==> src/rtl/ac97_pkg.sv <==
// Shared definitions for the AC'97 register command scheduler: slot and TAG
// field positions, scheduler states and the power-up init ROM.
package ac97_pkg;

  localparam int SLOT_W       = 20;
  localparam int ADDR_W       = 7;
  localparam int DATA_W       = 16;

  localparam int SLOT_RW_BIT  = 19;
  localparam int SLOT_ADDR_HI = 18;
  localparam int SLOT_ADDR_LO = 12;
  localparam int SLOT_DATA_HI = 19;
  localparam int SLOT_DATA_LO = 4;

  localparam int TAG_READY    = 15;
  localparam int TAG_SLOT1    = 14;
  localparam int TAG_SLOT2    = 13;

  typedef enum logic [2:0] {
    ST_WAIT_READY,
    ST_INIT_WR,
    ST_IDLE,
    ST_WR_ISSUE,
    ST_RD_WAIT
  } state_t;

  typedef struct packed {
    logic [ADDR_W-1:0] addr;
    logic [DATA_W-1:0] data;
  } init_entry_t;

  localparam int INIT_LEN = 4;

  // Codec power-up writes: reset master/headphone volume, set PCM-out gain.
  function automatic init_entry_t init_rom(input logic [1:0] idx);
    init_entry_t e;
    case (idx)
      2'd0:    e = '{addr: 7'h02, data: 16'h0000};
      2'd1:    e = '{addr: 7'h04, data: 16'h0000};
      2'd2:    e = '{addr: 7'h18, data: 16'h0808};
      default: e = '{addr: 7'h1A, data: 16'h0000};
    endcase
    return e;
  endfunction

  function automatic logic [SLOT_W-1:0] addr_slot(input logic rd,
                                                  input logic [ADDR_W-1:0] addr);
    return {rd, addr, 12'h000};
  endfunction

  function automatic logic [SLOT_W-1:0] data_slot(input logic [DATA_W-1:0] data);
    return {data, 4'h0};
  endfunction

endpackage

==> src/rtl/ac97_rr_arb.sv <==
// Two-way round-robin arbiter; the favoured requester flips away from the
// winner whenever a grant is taken (update asserted with a request present).
module ac97_rr_arb (
  input  logic       clk,
  input  logic       rst_n,
  input  logic [1:0] req,
  input  logic       update,
  output logic [1:0] grant,
  output logic       grant_id
);

  logic prio_reg;

  always_comb begin
    grant_id = 1'b0;
    if (req[0] && req[1]) begin
      grant_id = prio_reg;
    end else if (req[1]) begin
      grant_id = 1'b1;
    end
    grant = 2'b00;
    if (req != 2'b00) begin
      grant = grant_id ? 2'b10 : 2'b01;
    end
  end

  always_ff @(posedge clk or negedge rst_n) begin
    if (!rst_n) begin
      prio_reg <= 1'b0;
    end else if (update && (req != 2'b00)) begin
      prio_reg <= ~grant_id;
    end
  end

endmodule

==> src/rtl/ac97_cmd_sched.sv <==
// AC'97 codec register command scheduler: runs the init writes after codec
// ready, then arbitrates two requesters onto slots 1/2 and matches read replies.
module ac97_cmd_sched
  import ac97_pkg::*;
#(
  parameter int TIMEOUT_FRAMES = 4
) (
  input  logic              ac97_bitclk,
  input  logic              ac97_reset_b,
  input  logic              ac97_strobe,
  input  logic [15:0]       ac97_in_tag,
  input  logic [SLOT_W-1:0] ac97_in_slot1,
  input  logic [SLOT_W-1:0] ac97_in_slot2,
  output logic [SLOT_W-1:0] ac97_out_slot1,
  output logic              ac97_out_slot1_valid,
  output logic [SLOT_W-1:0] ac97_out_slot2,
  output logic              ac97_out_slot2_valid,
  input  logic              cmd0_valid,
  output logic              cmd0_ready,
  input  logic              cmd0_write,
  input  logic [ADDR_W-1:0] cmd0_addr,
  input  logic [DATA_W-1:0] cmd0_data,
  input  logic              cmd1_valid,
  output logic              cmd1_ready,
  input  logic              cmd1_write,
  input  logic [ADDR_W-1:0] cmd1_addr,
  input  logic [DATA_W-1:0] cmd1_data,
  output logic              rsp_valid,
  output logic              rsp_id,
  output logic [DATA_W-1:0] rsp_data,
  output logic              rsp_timeout,
  output logic              init_done
);

  state_t            state_reg, state_next;
  logic [2:0]        init_idx_reg, init_idx_next;
  logic [3:0]        frame_cnt_reg, frame_cnt_next;
  logic [ADDR_W-1:0] rd_addr_reg, rd_addr_next;
  logic              cur_id_reg, cur_id_next;
  logic [SLOT_W-1:0] slot1_reg, slot1_next;
  logic [SLOT_W-1:0] slot2_reg, slot2_next;
  logic              slot1_valid_reg, slot1_valid_next;
  logic              slot2_valid_reg, slot2_valid_next;
  logic              rsp_valid_reg, rsp_valid_next;
  logic              rsp_id_reg, rsp_id_next;
  logic [DATA_W-1:0] rsp_data_reg, rsp_data_next;
  logic              rsp_timeout_reg, rsp_timeout_next;
  logic              init_done_reg, init_done_next;

  logic [1:0]        grant;
  logic              grant_id;
  logic              arb_update;
  logic              sel_write;
  logic [ADDR_W-1:0] sel_addr;
  logic [DATA_W-1:0] sel_data;
  logic              rd_match;
  init_entry_t       rom_entry;

  logic              unused_in_bits;
  assign unused_in_bits = ^{ac97_in_tag[12:0], ac97_in_slot1[19], ac97_in_slot1[11:0],
                            ac97_in_slot2[3:0]};

  // Grants are only taken on the IDLE strobe; the arbiter advances with them.
  assign arb_update = ac97_strobe && (state_reg == ST_IDLE);

  ac97_rr_arb u_arb (
    .clk      (ac97_bitclk),
    .rst_n    (ac97_reset_b),
    .req      ({cmd1_valid, cmd0_valid}),
    .update   (arb_update),
    .grant    (grant),
    .grant_id (grant_id)
  );

  assign cmd0_ready = arb_update && grant[0];
  assign cmd1_ready = arb_update && grant[1];

  assign sel_write = grant_id ? cmd1_write : cmd0_write;
  assign sel_addr  = grant_id ? cmd1_addr  : cmd0_addr;
  assign sel_data  = grant_id ? cmd1_data  : cmd0_data;

  assign rd_match = ac97_in_tag[TAG_SLOT1] &&
                    (ac97_in_slot1[SLOT_ADDR_HI:SLOT_ADDR_LO] == rd_addr_reg);

  always_comb begin
    state_next       = state_reg;
    init_idx_next    = init_idx_reg;
    frame_cnt_next   = frame_cnt_reg;
    rd_addr_next     = rd_addr_reg;
    cur_id_next      = cur_id_reg;
    slot1_next       = slot1_reg;
    slot2_next       = slot2_reg;
    slot1_valid_next = slot1_valid_reg;
    slot2_valid_next = slot2_valid_reg;
    rsp_valid_next   = 1'b0;
    rsp_id_next      = rsp_id_reg;
    rsp_data_next    = rsp_data_reg;
    rsp_timeout_next = rsp_timeout_reg;
    init_done_next   = init_done_reg;
    rom_entry        = init_rom(init_idx_reg[1:0]);

    if (ac97_strobe) begin
      case (state_reg)
        ST_WAIT_READY: begin
          if (ac97_in_tag[TAG_READY]) begin
            state_next    = ST_INIT_WR;
            init_idx_next = 3'd0;
          end
        end

        ST_INIT_WR: begin
          if (init_idx_reg == 3'(INIT_LEN)) begin
            slot1_next       = '0;
            slot2_next       = '0;
            slot1_valid_next = 1'b0;
            slot2_valid_next = 1'b0;
            init_done_next   = 1'b1;
            state_next       = ST_IDLE;
          end else begin
            slot1_next       = addr_slot(1'b0, rom_entry.addr);
            slot2_next       = data_slot(rom_entry.data);
            slot1_valid_next = 1'b1;
            slot2_valid_next = 1'b1;
            init_idx_next    = init_idx_reg + 3'd1;
          end
        end

        ST_IDLE: begin
          if (cmd0_valid || cmd1_valid) begin
            cur_id_next      = grant_id;
            slot1_valid_next = 1'b1;
            if (sel_write) begin
              slot1_next       = addr_slot(1'b0, sel_addr);
              slot2_next       = data_slot(sel_data);
              slot2_valid_next = 1'b1;
              state_next       = ST_WR_ISSUE;
            end else begin
              slot1_next       = addr_slot(1'b1, sel_addr);
              slot2_next       = '0;
              slot2_valid_next = 1'b0;
              rd_addr_next     = sel_addr;
              frame_cnt_next   = 4'd0;
              state_next       = ST_RD_WAIT;
            end
          end
        end

        ST_WR_ISSUE: begin
          slot1_next       = '0;
          slot2_next       = '0;
          slot1_valid_next = 1'b0;
          slot2_valid_next = 1'b0;
          rsp_valid_next   = 1'b1;
          rsp_id_next      = cur_id_reg;
          rsp_data_next    = '0;
          rsp_timeout_next = 1'b0;
          state_next       = ST_IDLE;
        end

        ST_RD_WAIT: begin
          slot1_next       = '0;
          slot2_next       = '0;
          slot1_valid_next = 1'b0;
          slot2_valid_next = 1'b0;
          // A match on the final frame still wins over the timeout.
          if (rd_match) begin
            rsp_valid_next   = 1'b1;
            rsp_id_next      = cur_id_reg;
            rsp_data_next    = ac97_in_slot2[SLOT_DATA_HI:SLOT_DATA_LO];
            rsp_timeout_next = 1'b0;
            state_next       = ST_IDLE;
          end else if (frame_cnt_reg == 4'(TIMEOUT_FRAMES - 1)) begin
            rsp_valid_next   = 1'b1;
            rsp_id_next      = cur_id_reg;
            rsp_data_next    = 16'hFFFF;
            rsp_timeout_next = 1'b1;
            state_next       = ST_IDLE;
          end else begin
            frame_cnt_next = frame_cnt_reg + 4'd1;
          end
        end

        default: state_next = ST_WAIT_READY;
      endcase
    end
  end

  always_ff @(posedge ac97_bitclk or negedge ac97_reset_b) begin
    if (!ac97_reset_b) begin
      state_reg       <= ST_WAIT_READY;
      init_idx_reg    <= '0;
      frame_cnt_reg   <= '0;
      rd_addr_reg     <= '0;
      cur_id_reg      <= 1'b0;
      slot1_reg       <= '0;
      slot2_reg       <= '0;
      slot1_valid_reg <= 1'b0;
      slot2_valid_reg <= 1'b0;
      rsp_valid_reg   <= 1'b0;
      rsp_id_reg      <= 1'b0;
      rsp_data_reg    <= '0;
      rsp_timeout_reg <= 1'b0;
      init_done_reg   <= 1'b0;
    end else begin
      state_reg       <= state_next;
      init_idx_reg    <= init_idx_next;
      frame_cnt_reg   <= frame_cnt_next;
      rd_addr_reg     <= rd_addr_next;
      cur_id_reg      <= cur_id_next;
      slot1_reg       <= slot1_next;
      slot2_reg       <= slot2_next;
      slot1_valid_reg <= slot1_valid_next;
      slot2_valid_reg <= slot2_valid_next;
      rsp_valid_reg   <= rsp_valid_next;
      rsp_id_reg      <= rsp_id_next;
      rsp_data_reg    <= rsp_data_next;
      rsp_timeout_reg <= rsp_timeout_next;
      init_done_reg   <= init_done_next;
    end
  end

  assign ac97_out_slot1       = slot1_reg;
  assign ac97_out_slot2       = slot2_reg;
  assign ac97_out_slot1_valid = slot1_valid_reg;
  assign ac97_out_slot2_valid = slot2_valid_reg;
  assign rsp_valid            = rsp_valid_reg;
  assign rsp_id               = rsp_id_reg;
  assign rsp_data             = rsp_data_reg;
  assign rsp_timeout          = rsp_timeout_reg;
  assign init_done            = init_done_reg;

endmodule

==> config.mk <==
export PLATFORM = asap7
export DESIGN_NAME = ac97_cmd_sched
export DESIGN_NICKNAME = d
export VERILOG_FILES = /design/src/rtl/ac97_pkg.sv /design/src/rtl/ac97_rr_arb.sv /design/src/rtl/ac97_cmd_sched.sv
export SDC_FILE = /design/constraint.sdc
export NUM_CORES = 1
export LEC_CHECK = 0
export ABC_AREA = 1
export BUFFER_PORTS_ARGS = -buffer_cell BUFx2_ASAP7_75t_R
export CELL_PAD_IN_SITES_DETAIL_PLACEMENT = 0
export CELL_PAD_IN_SITES_GLOBAL_PLACEMENT = 1
export CORE_ASPECT_RATIO = 1.4
export CORE_UTILIZATION = 43
export CORNER = BC
export DETAILED_ROUTE_END_ITERATION = 10
export PLACE_DENSITY_LB_ADDON = 0.05
export SYNTH_ARGS = -nofsm -noshare
export SYNTH_HDL_FRONTEND = slang
export SYNTH_SLANG_ARGS = --single-unit
==> constraint.sdc <==
# times in ps, capacitances in fF
create_clock -name ac97_bitclk -period 540 [get_ports ac97_bitclk]
set_input_delay 81 -clock ac97_bitclk [delete_from_list [all_inputs] [get_ports ac97_bitclk]]
set_output_delay 81 -clock ac97_bitclk [all_outputs]
set_load 2 [all_outputs]
==> results.sh, run 1 <==
export IMPL_status="finished clean"
export IMPL_clk_pin_slew_ps=18
export IMPL_grt_pass1_wl_um=2190
export IMPL_finalSetupViolCount=0
export IMPL_clk_latency_ps=47
export IMPL_hp_class="reg2reg"
export IMPL_drv_cap=0
export IMPL_die_w_um=12.3
export IMPL_critPathArrivalTime_ps=264
export IMPL_drive_gt1_share_pct=29.8
export IMPL_maxSlewViolCount=0
export IMPL_path_buf_inv=2
export IMPL_synth_top_area_share_pct=38.5
export IMPL_slew_headroom_pct=24.9
export IMPL_cts_made_buffers=9
export IMPL_drt_iter0_markers=82
export IMPL_synth_seq_cells=65
export IMPL_power_total_uw=917
export IMPL_fin_ws_ps=195
export IMPL_num_io_pins=173
export IMPL_avgSynthCellArea_sq_um=0.130
export IMPL_final_nets=781
export IMPL_cts_tree="done"
export IMPL_grt_pass1_vias=4768
export IMPL_drc_errors=0
export IMPL_synth_compound_area_share_pct=20.2
export IMPL_place_congestion=0.519
export IMPL_crit_chain="NAND2x2, NAND2x2, INVx1, AND3x1, BUFx2"
export IMPL_grt_overflow=0
export IMPL_period_minus_slack_ps=345
export IMPL_fin_setup_tns_ps=0
export IMPL_endpoint_kind="primary output"
export IMPL_slowest_stage="DFFASRHQNx1"
export IMPL_synth_adder_area_share_pct=0
export IMPL_cts_root_buf="BUFx4"
export IMPL_grt_use_m3_pct=17.6
export IMPL_grt_max_degree=66
export IMPL_first_pass_iters=3
export IMPL_ctsHoldBuffers=0
export IMPL_yosys_area_share_simple_pct=24.7
export IMPL_ys_top_cells_by_area="DFFASRHQNx1 38%, NAND2x1 6.4%, OAI21x1 6.0%, AND3x1 5.7%, AO21x1 5.7%"
export IMPL_syn_area_sq_um=64.1
export IMPL_cp_max_fo=26
export IMPL_post_cts_repair_setup_buffers=0
export IMPL_wirelength_um=1350
export IMPL_wl_per_cell_um=1.72
export IMPL_critPathMaxStageDelay_ps=51
export IMPL_required_ps=459
export IMPL_yosysSeqAreaShare_pct=38.5
export IMPL_vias_per_cell=5.80
export IMPL_port_buffers=125
export IMPL_busiest_layer="M3"
export IMPL_tightest_slew_ps=240
export IMPL_synth_comb_area_leader="simple AND/OR/NAND/NOR gates"
export IMPL_leakage_nw=38.6
export IMPL_crit_family="simple AND/OR/NAND/NOR gates"
export IMPL_p_per_area_nw_per_um2=11700
export IMPL_rsz0062_at_grt="false"
export IMPL_htree_levels=3
export IMPL_async_flop_share_pct=100
export IMPL_core_rowCount=53
export IMPL_synth_main_ff_cell="DFFASRHQNx1"
export IMPL_worst_ir_drop_vdd_mv=2.76
export IMPL_syn2layout_area_growth_pct=22.1
export IMPL_fin_util_pct=53.3
export IMPL_syn_inst=494
export IMPL_start_kind="flop"
export IMPL_via_count=4545
export IMPL_finalHoldViolations=0
export IMPL_cts_num_sinks=65
export IMPL_clk_path_buf_depth=2
export IMPL_grt_m4_usage_pct=3.97
export IMPL_period_share_pct=64.0
export IMPL_yosys_cell_types_count=34
export IMPL_ant_nets=0
export IMPL_dieArea_sq_um=203
export IMPL_grt_use_m2_pct=16.3
export IMPL_yosysTopAreaCell="DFFASRHQNx1"
export IMPL_synth_xor_area_share_pct=4.51
export IMPL_core_area_sq_um=147
export IMPL_fmax_ghz=2.89
export IMPL_reg2reg_slack_ps=240
export IMPL_dpl_worst_slack_ps=206
export IMPL_clock_skew_ps=2.50
export IMPL_dp_hpwl_um=1040
export IMPL_crit_top_cell="NAND2x2"
export IMPL_ys_warn_count=1
export IMPL_antennaDiodeCount=0
export IMPL_crit_type="reg2out"
export IMPL_cts_resized_gates=0
export IMPL_track_usage_pct=8.48
export IMPL_dieHeight_um=16.4
export IMPL_start_util_pct=43.6
through the flow:
step,instance area (sq um),cells,hold WS [ps]
final,78.2,783,40.5
after global routing,78.2,783,41.2
after CTS,78.2,783,40.4
after detailed placement,76.6,767,40.2
after global placement,76.2,765,39.6
after floorplan,67.5,573,38.1
worst paths after layout:
path / endpoint / cells after the start / startpoint
worst max-delay path: cmd1_ready / 5 / u_arb.prio_reg
worst min-delay path: ac97_out_slot2[15] / 1 / ac97_out_slot2[15]
worst max register to register: rsp_data[3] / 6 / state_reg[2]
worst min register to register: ac97_out_slot2[15] / 1 / ac97_out_slot2[15]
max in group asynchronous: rd_addr_reg[6] / 1 / ac97_reset_b
min in group asynchronous: rsp_valid / 1 / ac97_reset_b
cell usage after synthesis (2+ instances only):
cell and instances:
INVx4 2, BUFx4f 2, XNOR2x2 8, BUFx3 4, AND2x2 11, AOI22x1 2, NAND2x2 3, NOR2x2 2
AOI21x1 24, OAI21x1 33, BUFx6f 7, NAND2x1 47, OA21x2 4, AO21x2 12, INVx2 2, AND3x1 42
INVx1 84, XOR2x2 10, DFFASRHQNx1 65, AO21x1 42, NAND3x1 19, NOR2x1 30, AO22x1 3, BUFx2 26
report_power, final:
part / switching, mW / total, mW / internal [mW] / leakage, nW
Clock: 0.0758 / 0.131 / 0.0548 / 1.21
Combinational: 0.285 / 0.499 / 0.214 / 30.5
Sequential: 0.0466 / 0.287 / 0.240 / 6.90
logic make-up after synthesis:
kind of cell           Yosys count
AND/OR/NAND/NOR                158
buffers and inverters          129
AO/OA/AOI/OAI                  122
flip-flops                      65
XOR/XNOR                        18
other                            2
worst register-to-register path: cells and delay by family (launching register included):
family	cells	stage delay [ps]
AOI/OAI and AO/OA	1	103
buffers and inverters	2	63
DFF	1	60
and+or+nand+nor	3	60
cells in the final DEF (no fill, tap or decap), types with 19 or more instances in the layout:
cell type    synthesis  final
NAND3x1             19     19
AND3x1              42     42
NAND2x1             47     47
TIEHIx1              1     65
BUFx2               26    125
DFFASRHQNx1         65     65
OAI21x1             33     33
NOR2x1              30     30
INVx1               84     84
AOI21x1             24     24
AO21x1              42     42
layout make-up:
class,count,area [sq um]
inverters,89,4.08
clock inverters,6,0.510
tie cells,81,3.54
well taps,106,3.09
fillers,886,68.6
repair buffers,128,9.61
clock buffers,10,1.09
flip-flops and latches,65,24.6
multi-input cells,298,31.7
routing by layer:
layer  routed length [um]  vias to the layer above
M1                      -                     1821
M2                    459                     2406
M3                    673                      232
M4                    135                       86
M5                     77                        0
M6                      0                        0
M7                      0                        -
Power figures use the tool's default switching activity.
==> run 2, diff against run 1 <==
--- a/config.mk
+++ b/config.mk
@@ -5,12 +5,12 @@
 export SDC_FILE = /design/constraint.sdc
 export NUM_CORES = 1
 export LEC_CHECK = 0
-export ABC_AREA = 1
+export ABC_AREA = 0
 export BUFFER_PORTS_ARGS = -buffer_cell BUFx2_ASAP7_75t_R
 export CELL_PAD_IN_SITES_DETAIL_PLACEMENT = 0
 export CELL_PAD_IN_SITES_GLOBAL_PLACEMENT = 1
 export CORE_ASPECT_RATIO = 1.4
-export CORE_UTILIZATION = 43
+export CORE_UTILIZATION = 38
 export CORNER = BC
 export DETAILED_ROUTE_END_ITERATION = 10
 export PLACE_DENSITY_LB_ADDON = 0.05
==> constraint.sdc (replaced) <==
# times in ps, capacitances in fF
create_clock -name ac97_bitclk -period 350 [get_ports ac97_bitclk]
set_input_delay 52.5 -clock ac97_bitclk [delete_from_list [all_inputs] [get_ports ac97_bitclk]]
set_output_delay 52.5 -clock ac97_bitclk [all_outputs]
set_load 2 [all_outputs]
==> run 2 against run 1 <==
Against the previous run:
- sequential power up 71%
- setup slack lost 120 ps
- via count about the same
- critical path depth decreased by 1
- global-route usage is essentially flat
- synthesized cell count down 10%
- critical path type unchanged
==> results.sh, run 2 <==
export IMPL_status="finished clean"
export IMPL_drv_cap=0
export IMPL_wl_per_cell_um=1.94
export IMPL_port_buffers=125
export IMPL_final_nets=728
export IMPL_dieHeight_um=16.5
export IMPL_ys_warn_count=1
export IMPL_via_count=4541
export IMPL_grt_max_degree=66
export IMPL_avgSynthCellArea_sq_um=0.130
export IMPL_dp_hpwl_um=1050
export IMPL_hp_class="in2reg"
export IMPL_async_flop_share_pct=100
export IMPL_endpoint_kind="primary output"
export IMPL_crit_type="reg2out"
export IMPL_start_util_pct=38.9
export IMPL_placedInstanceArea_sq_um=70.1
export IMPL_fin_setup_tns_ps=0
export IMPL_leakage_nw=35.3
export IMPL_required_ps=298
export IMPL_yosys_cell_types_count=36
export IMPL_critPathArrivalTime_ps=224
export IMPL_finalHoldViolations=0
export IMPL_cts_made_buffers=9
export IMPL_track_usage_pct=8.44
export IMPL_ctsHoldBuffers=0
export IMPL_grt_pass1_vias=4484
export IMPL_die_w_um=12.4
export IMPL_syn2layout_area_growth_pct=25.2
export IMPL_synth_most_common_cell="INVx1"
export IMPL_core_area_sq_um=148
export IMPL_slowest_stage="DFFASRHQNx1"
export IMPL_drt_iter0_markers=93
export IMPL_ant_nets=0
export IMPL_yosysSeqAreaShare_pct=42.9
export IMPL_synth_common_cells="77 x INVx1, 65 x DFFASRHQNx1, 60 x AO21x1"
export IMPL_syn_area_sq_um=57.4
export IMPL_slew_headroom_pct=28.0
export IMPL_critPathMaxStageDelay_ps=69
export IMPL_dieArea_sq_um=205
export IMPL_core_rowCount=53
export IMPL_wl_m3_um=742
export IMPL_m2Wirelength_um=480
export IMPL_clock_skew_ps=3.20
export IMPL_clk_pin_slew_ps=16
export IMPL_synth_main_ff_cell="DFFASRHQNx1"
export IMPL_cts_num_sinks=65
export IMPL_worst_ir_drop_vdd_mv=5.68
export IMPL_wl_m4_um=121
export IMPL_p_per_area_nw_per_um2=19100
export IMPL_grt_overflow=0
export IMPL_clk_latency_ps=47
export IMPL_rsz0062_at_grt="false"
export IMPL_cp_max_fo=11
export IMPL_crit_chain="INVx1, OR5x2, NOR2x1, BUFx2"
export IMPL_stdcell_area_sq_um=71.8
export IMPL_period_share_pct=78.9
export IMPL_grt_pass1_wl_um=2230
export IMPL_start_kind="flop"
export IMPL_drive_gt1_share_pct=33.5
export IMPL_antennaDiodeCount=0
export IMPL_finalSetupViolCount=0
export IMPL_yosysTopAreaCell="DFFASRHQNx1"
export IMPL_cts_tree="done"
export IMPL_cts_root_buf="BUFx4"
export IMPL_post_cts_repair_setup_buffers=0
export IMPL_fmax_ghz=3.62
export IMPL_synth_top_area_share_pct=42.9
export IMPL_wirelength_um=1410
export IMPL_tightest_slew_ps=230
export IMPL_place_congestion=0.534
export IMPL_htree_levels=3
export IMPL_drc_errors=0
export IMPL_final_common_cell="BUFx2"
export IMPL_final_cell_mix="126 x BUFx2, 77 x INVx1, 65 x DFFASRHQNx1, 65 x TIEHIx1, 60 x AO21x1"
export IMPL_maxSlewViolCount=0
export IMPL_vias_per_cell=6.22
export IMPL_period_minus_slack_ps=276
export IMPL_power_total_mw=1.37
export IMPL_synth_seq_cells=65
export IMPL_ys_top_cells_by_area="DFFASRHQNx1 43%, AO21x1 9.1%, AND3x1 6.7%, INVx1 5.9%, BUFx2 5.2%"
export IMPL_num_io_pins=173
export IMPL_first_pass_iters=4
export IMPL_cts_resized_gates=0
export IMPL_syn_inst=443
export IMPL_clk_path_buf_depth=2
run 2: cell count changes after synthesis, moves of 6 or more:
| cell | change |
|---|---|
| NAND3x1 | -17 |
| AO21x2 | -12 |
| XNOR2x2 | -6 |
| NOR2x1 | -24 |
| BUFx2 | +15 |
| INVx1 | -7 |
| AND2x2 | -6 |
| OA211x2 | +17 |
| OA21x2 | +14 |
| AND4x1 | +21 |
| NAND2x1 | -31 |
| AO21x1 | +18 |
| OAI21x1 | -29 |
run 2: per-layer routing:
metal,vias up,share of wire (%),GRT usage (%)
M1,1753,-,-
M2,2443,34,16.6
M3,266,53,18.0
M4,79,8.6,3.19
M5,0,4.9,3.30
M6,0,0,0
M7,-,0,0
run 2: final timing paths:
kind | start | endpoint | slack [ps] | depth (start not counted)
worst max-delay path | state_reg[2] | cmd1_ready | 74 | 4
worst min-delay path | cmd0_data[11] | ac97_out_slot2[15] | 34 | 4
worst max register to register | state_reg[1] | rsp_id | 82 | 5
worst min register to register | ac97_out_slot2[7] | ac97_out_slot2[7] | 39 | 1
max in group asynchronous | ac97_reset_b | frame_cnt_reg[0] | 255 | 1
min in group asynchronous | ac97_reset_b | rsp_data[13] | 47 | 1
run 2: worst max-delay path, delay by kind of cell, from the launching register on:
family | cells | cell delay [ps]
and+or+nand+nor | 2 | 65
buffers and inverters | 2 | 40
DFF | 1 | 69
run 2: report_power, final:
part	total (mW)	switching, mW	internal [mW]
combinational	0.670	0.350	0.320
clock	0.210	0.107	0.103
sequential	0.491	0.0885	0.402
run 2: stage by stage:
stage                     utilization, %  setup WS [ps]  hold slack [ps]  cells
after floorplan                        -            127             35.6    522
after global placement              47.5           87.8             38.8    714
after detailed placement            47.5           86.2             38.6    714
after CTS                           48.7           73.1             32.4    730
after global routing                48.7           67.1             31.1    730
final                               48.7           73.8             33.6    730
run 2: kinds of logic (layout without fill, tap and decap cells):
logic type	after synthesis	after routing	synth area share, %
AO/OA/AOI/OAI	131	131	23.7
buffers and inverters	125	227	12.3
AND/OR/NAND/NOR	110	110	18.1
XOR/XNOR	10	10	2.79
other	2	81	0.152
flip-flops	65	65	42.9
run 2: final cells by class:
type,count,area (sq um)
inverters,77,3.37
tie cells,81,3.54
well taps,106,3.09
multi-input cells,251,25.6
clock buffers,12,1.40
fillers,870,75.8
flip-flops and latches,65,24.6
clock inverters,4,0.306
repair buffers,134,9.90
==> run 3, diff against run 2 <==
--- a/config.mk
+++ b/config.mk
@@ -5,12 +5,12 @@
 export SDC_FILE = /design/constraint.sdc
 export NUM_CORES = 1
 export LEC_CHECK = 0
-export ABC_AREA = 0
+export ABC_AREA = 1
 export BUFFER_PORTS_ARGS = -buffer_cell BUFx2_ASAP7_75t_R
 export CELL_PAD_IN_SITES_DETAIL_PLACEMENT = 0
 export CELL_PAD_IN_SITES_GLOBAL_PLACEMENT = 1
 export CORE_ASPECT_RATIO = 1.4
-export CORE_UTILIZATION = 38
+export CORE_UTILIZATION = 36
 export CORNER = BC
 export DETAILED_ROUTE_END_ITERATION = 10
 export PLACE_DENSITY_LB_ADDON = 0.05
==> constraint.sdc (replaced) <==
# times in ps, capacitances in fF
create_clock -name ac97_bitclk -period 240 [get_ports ac97_bitclk]
set_input_delay 36 -clock ac97_bitclk [delete_from_list [all_inputs] [get_ports ac97_bitclk]]
set_output_delay 36 -clock ac97_bitclk [all_outputs]
set_load 2 [all_outputs]
==> run 3 against run 2 <==
Against the previous run:
- hold slack worse by 25 ps
- combinational power is 76% higher
- clock power up 31%
- critical endpoint is now cmd0_ready
- largest cell class unchanged
- non-clock buffer count rose by 14
- setup slack got worse by 66 ps
- flip-flop and latch count did not move
- register-to-register slack got worse by 66 ps
==> results.sh, run 3 (synthesis gave the netlist of run 1 again) <==
export IMPL_leakage_nw=40.1
export IMPL_start_kind="flop"
export IMPL_clk_latency_ps=48
export IMPL_drc_errors=0
export IMPL_drv_cap=0
export IMPL_dieArea_sq_um=236
export IMPL_required_ps=204
export IMPL_start_util_pct=36.4
export IMPL_vias_per_cell=5.77
export IMPL_grt_pass1_wl_um=2300
export IMPL_clk_pin_slew_ps=18
export IMPL_dieHeight_um=17.8
export IMPL_critPathMaxStageDelay_ps=52
export IMPL_fin_setup_tns_ps=0
export IMPL_status="finished clean"
export IMPL_antennaDiodeCount=0
export IMPL_wl_m3_um=726
export IMPL_endpoint_kind="primary output"
export IMPL_finalSetupViolCount=0
export IMPL_cts_root_buf="BUFx4"
export IMPL_port_buffers=125
export IMPL_cts_tree="done"
export IMPL_first_pass_iters=2
export IMPL_tightest_slew_ps=85.4
export IMPL_crit_type="reg2out"
export IMPL_syn2layout_area_growth_pct=25.0
export IMPL_cts_num_sinks=65
export IMPL_grt_pass1_vias=4775
export IMPL_via_count=4682
export IMPL_final_common_cell="BUFx2"
export IMPL_cp_max_fo=8
export IMPL_dp_hpwl_um=1130
export IMPL_wirelength_um=1440
export IMPL_final_cell_mix="126 x BUFx2, 84 x INVx1, 65 x DFFASRHQNx1, 65 x TIEHIx1, 47 x NAND2x1"
export IMPL_ant_nets=0
export IMPL_worst_ir_drop_vdd_mv=8.01
export IMPL_rsz0062_at_grt="false"
export IMPL_ff_latch_area_sq_um=24.6
export IMPL_maxSlewViolCount=0
export IMPL_finalHoldViolations=0
export IMPL_clk_path_buf_depth=2
export IMPL_critPathArrivalTime_ps=196
export IMPL_wl_per_cell_um=1.77
export IMPL_stdcell_count=812
export IMPL_cts_resized_gates=0
export IMPL_grt_max_degree=27
export IMPL_wl_m4_um=127
export IMPL_hp_class="in2async"
export IMPL_period_minus_slack_ps=232
export IMPL_drt_iter0_markers=52
export IMPL_track_usage_pct=7.57
export IMPL_p_per_area_nw_per_um2=26100
export IMPL_fill_cells=1005
export IMPL_final_nets=801
export IMPL_die_w_um=13.3
export IMPL_drive_gt1_share_pct=31.8
export IMPL_dpl_cell_count=792
export IMPL_core_rowCount=58
export IMPL_num_io_pins=173
export IMPL_clock_skew_ps=3.75
export IMPL_htree_levels=3
export IMPL_slowest_stage="DFFASRHQNx1"
export IMPL_period_share_pct=96.7
export IMPL_crit_chain="INVx4, NAND3x2, INVx6, NAND3x1, NOR2x1, BUFx2"
export IMPL_cts_made_buffers=9
export IMPL_multi_input_area_sq_um=31.7
export IMPL_place_congestion=0.528
export IMPL_fmax_ghz=4.31
export IMPL_grt_overflow=0
export IMPL_core_area_sq_um=176
export IMPL_m2Wirelength_um=523
export IMPL_slew_headroom_pct=73.3
run 3: changes by cell type in the layout (fill, tap and decap cells not counted), moves of 14 or more:
cell     previous run  this run
NAND2x1            16        47
OAI21x1             4        33
NOR2x1              6        30
AND4x1             21         0
AO21x1             60        42
NAND3x1             2        19
OA211x2            17         0
OA21x2             18         4
run 3: report_power, final:
group          switching (mW)  internal, mW  leakage (nW)
Sequential             0.0909         0.539          6.90
Combinational           0.667         0.515          32.1
Clock                   0.170         0.106          1.08
Total                   0.928          1.16          40.1
run 3: layout make-up:
type / count / area share, %
clock inverters: 6 / 0.655
well taps: 116 / 4.22
multi-input cells: 298 / 39.5
tie cells: 81 / 4.42
inverters: 89 / 5.10
flip-flops and latches: 65 / 30.8
clock buffers: 9 / 1.15
repair buffers: 148 / 14.2
run 3: path summary, 6_finish.rpt:
path / start / to / slack (ps) / depth (start not counted)
min in group ac97_bitclk: cmd1_data[11] / ac97_out_slot2[15] / 14 / 4
hold reg to reg: ac97_out_slot2_valid / ac97_out_slot2_valid / 40 / 1
setup reg to reg: state_reg[2] / ac97_out_slot1[16] / 16 / 9
max in group asynchronous: ac97_reset_b / state_reg[2] / 169 / 3
setup / recovery: state_reg[1] / cmd0_ready / 8 / 6
hold / removal: ac97_reset_b / rsp_data[12] / 9 / 2
run 3: per-layer routing:
metal / GRT usage (%) / vias up / part of all wire (%)
M1: - / 1860 / -
M2: 14.9 / 2527 / 36
M3: 16.0 / 226 / 51
M4: 3.63 / 69 / 8.8
M5: 2.47 / 0 / 4.2
M6: 0 / 0 / 0
M7: 0 / - / 0
run 3: stage by stage:
stage / util (%) / setup slack (ps) / hold WS [ps] / power [mW] / instance area [sq um]
final: 45.5 / 8.01 / 8.72 / 2.09 / 80.1
after floorplan: - / 32.9 / 19.1 / 1.59 / 67.5
after global placement: 44.5 / 23.7 / 39.4 / 1.81 / 78.2
after CTS: 45.4 / 2.46 / 9.36 / 2.10 / 79.8
after global routing: 45.5 / 1.56 / 7.53 / 2.18 / 80.1
after detailed placement: 44.5 / 21.5 / 39.8 / 1.82 / 78.2
run 3: repair_timing:
item / CTS / global route
hold buffers: 1 / 0
hold endpoints to repair: 4 / 0
setup endpoints to repair: 1 / 1
pin swaps: 0 / 1
setup buffers: 1 / 3
run 3: worst max-delay path: cells and delay by family (launching register included):
family | cells | cell delay, ps
and+or+nand+nor | 3 | 54
buffers and inverters | 3 | 41
DFF | 1 | 52
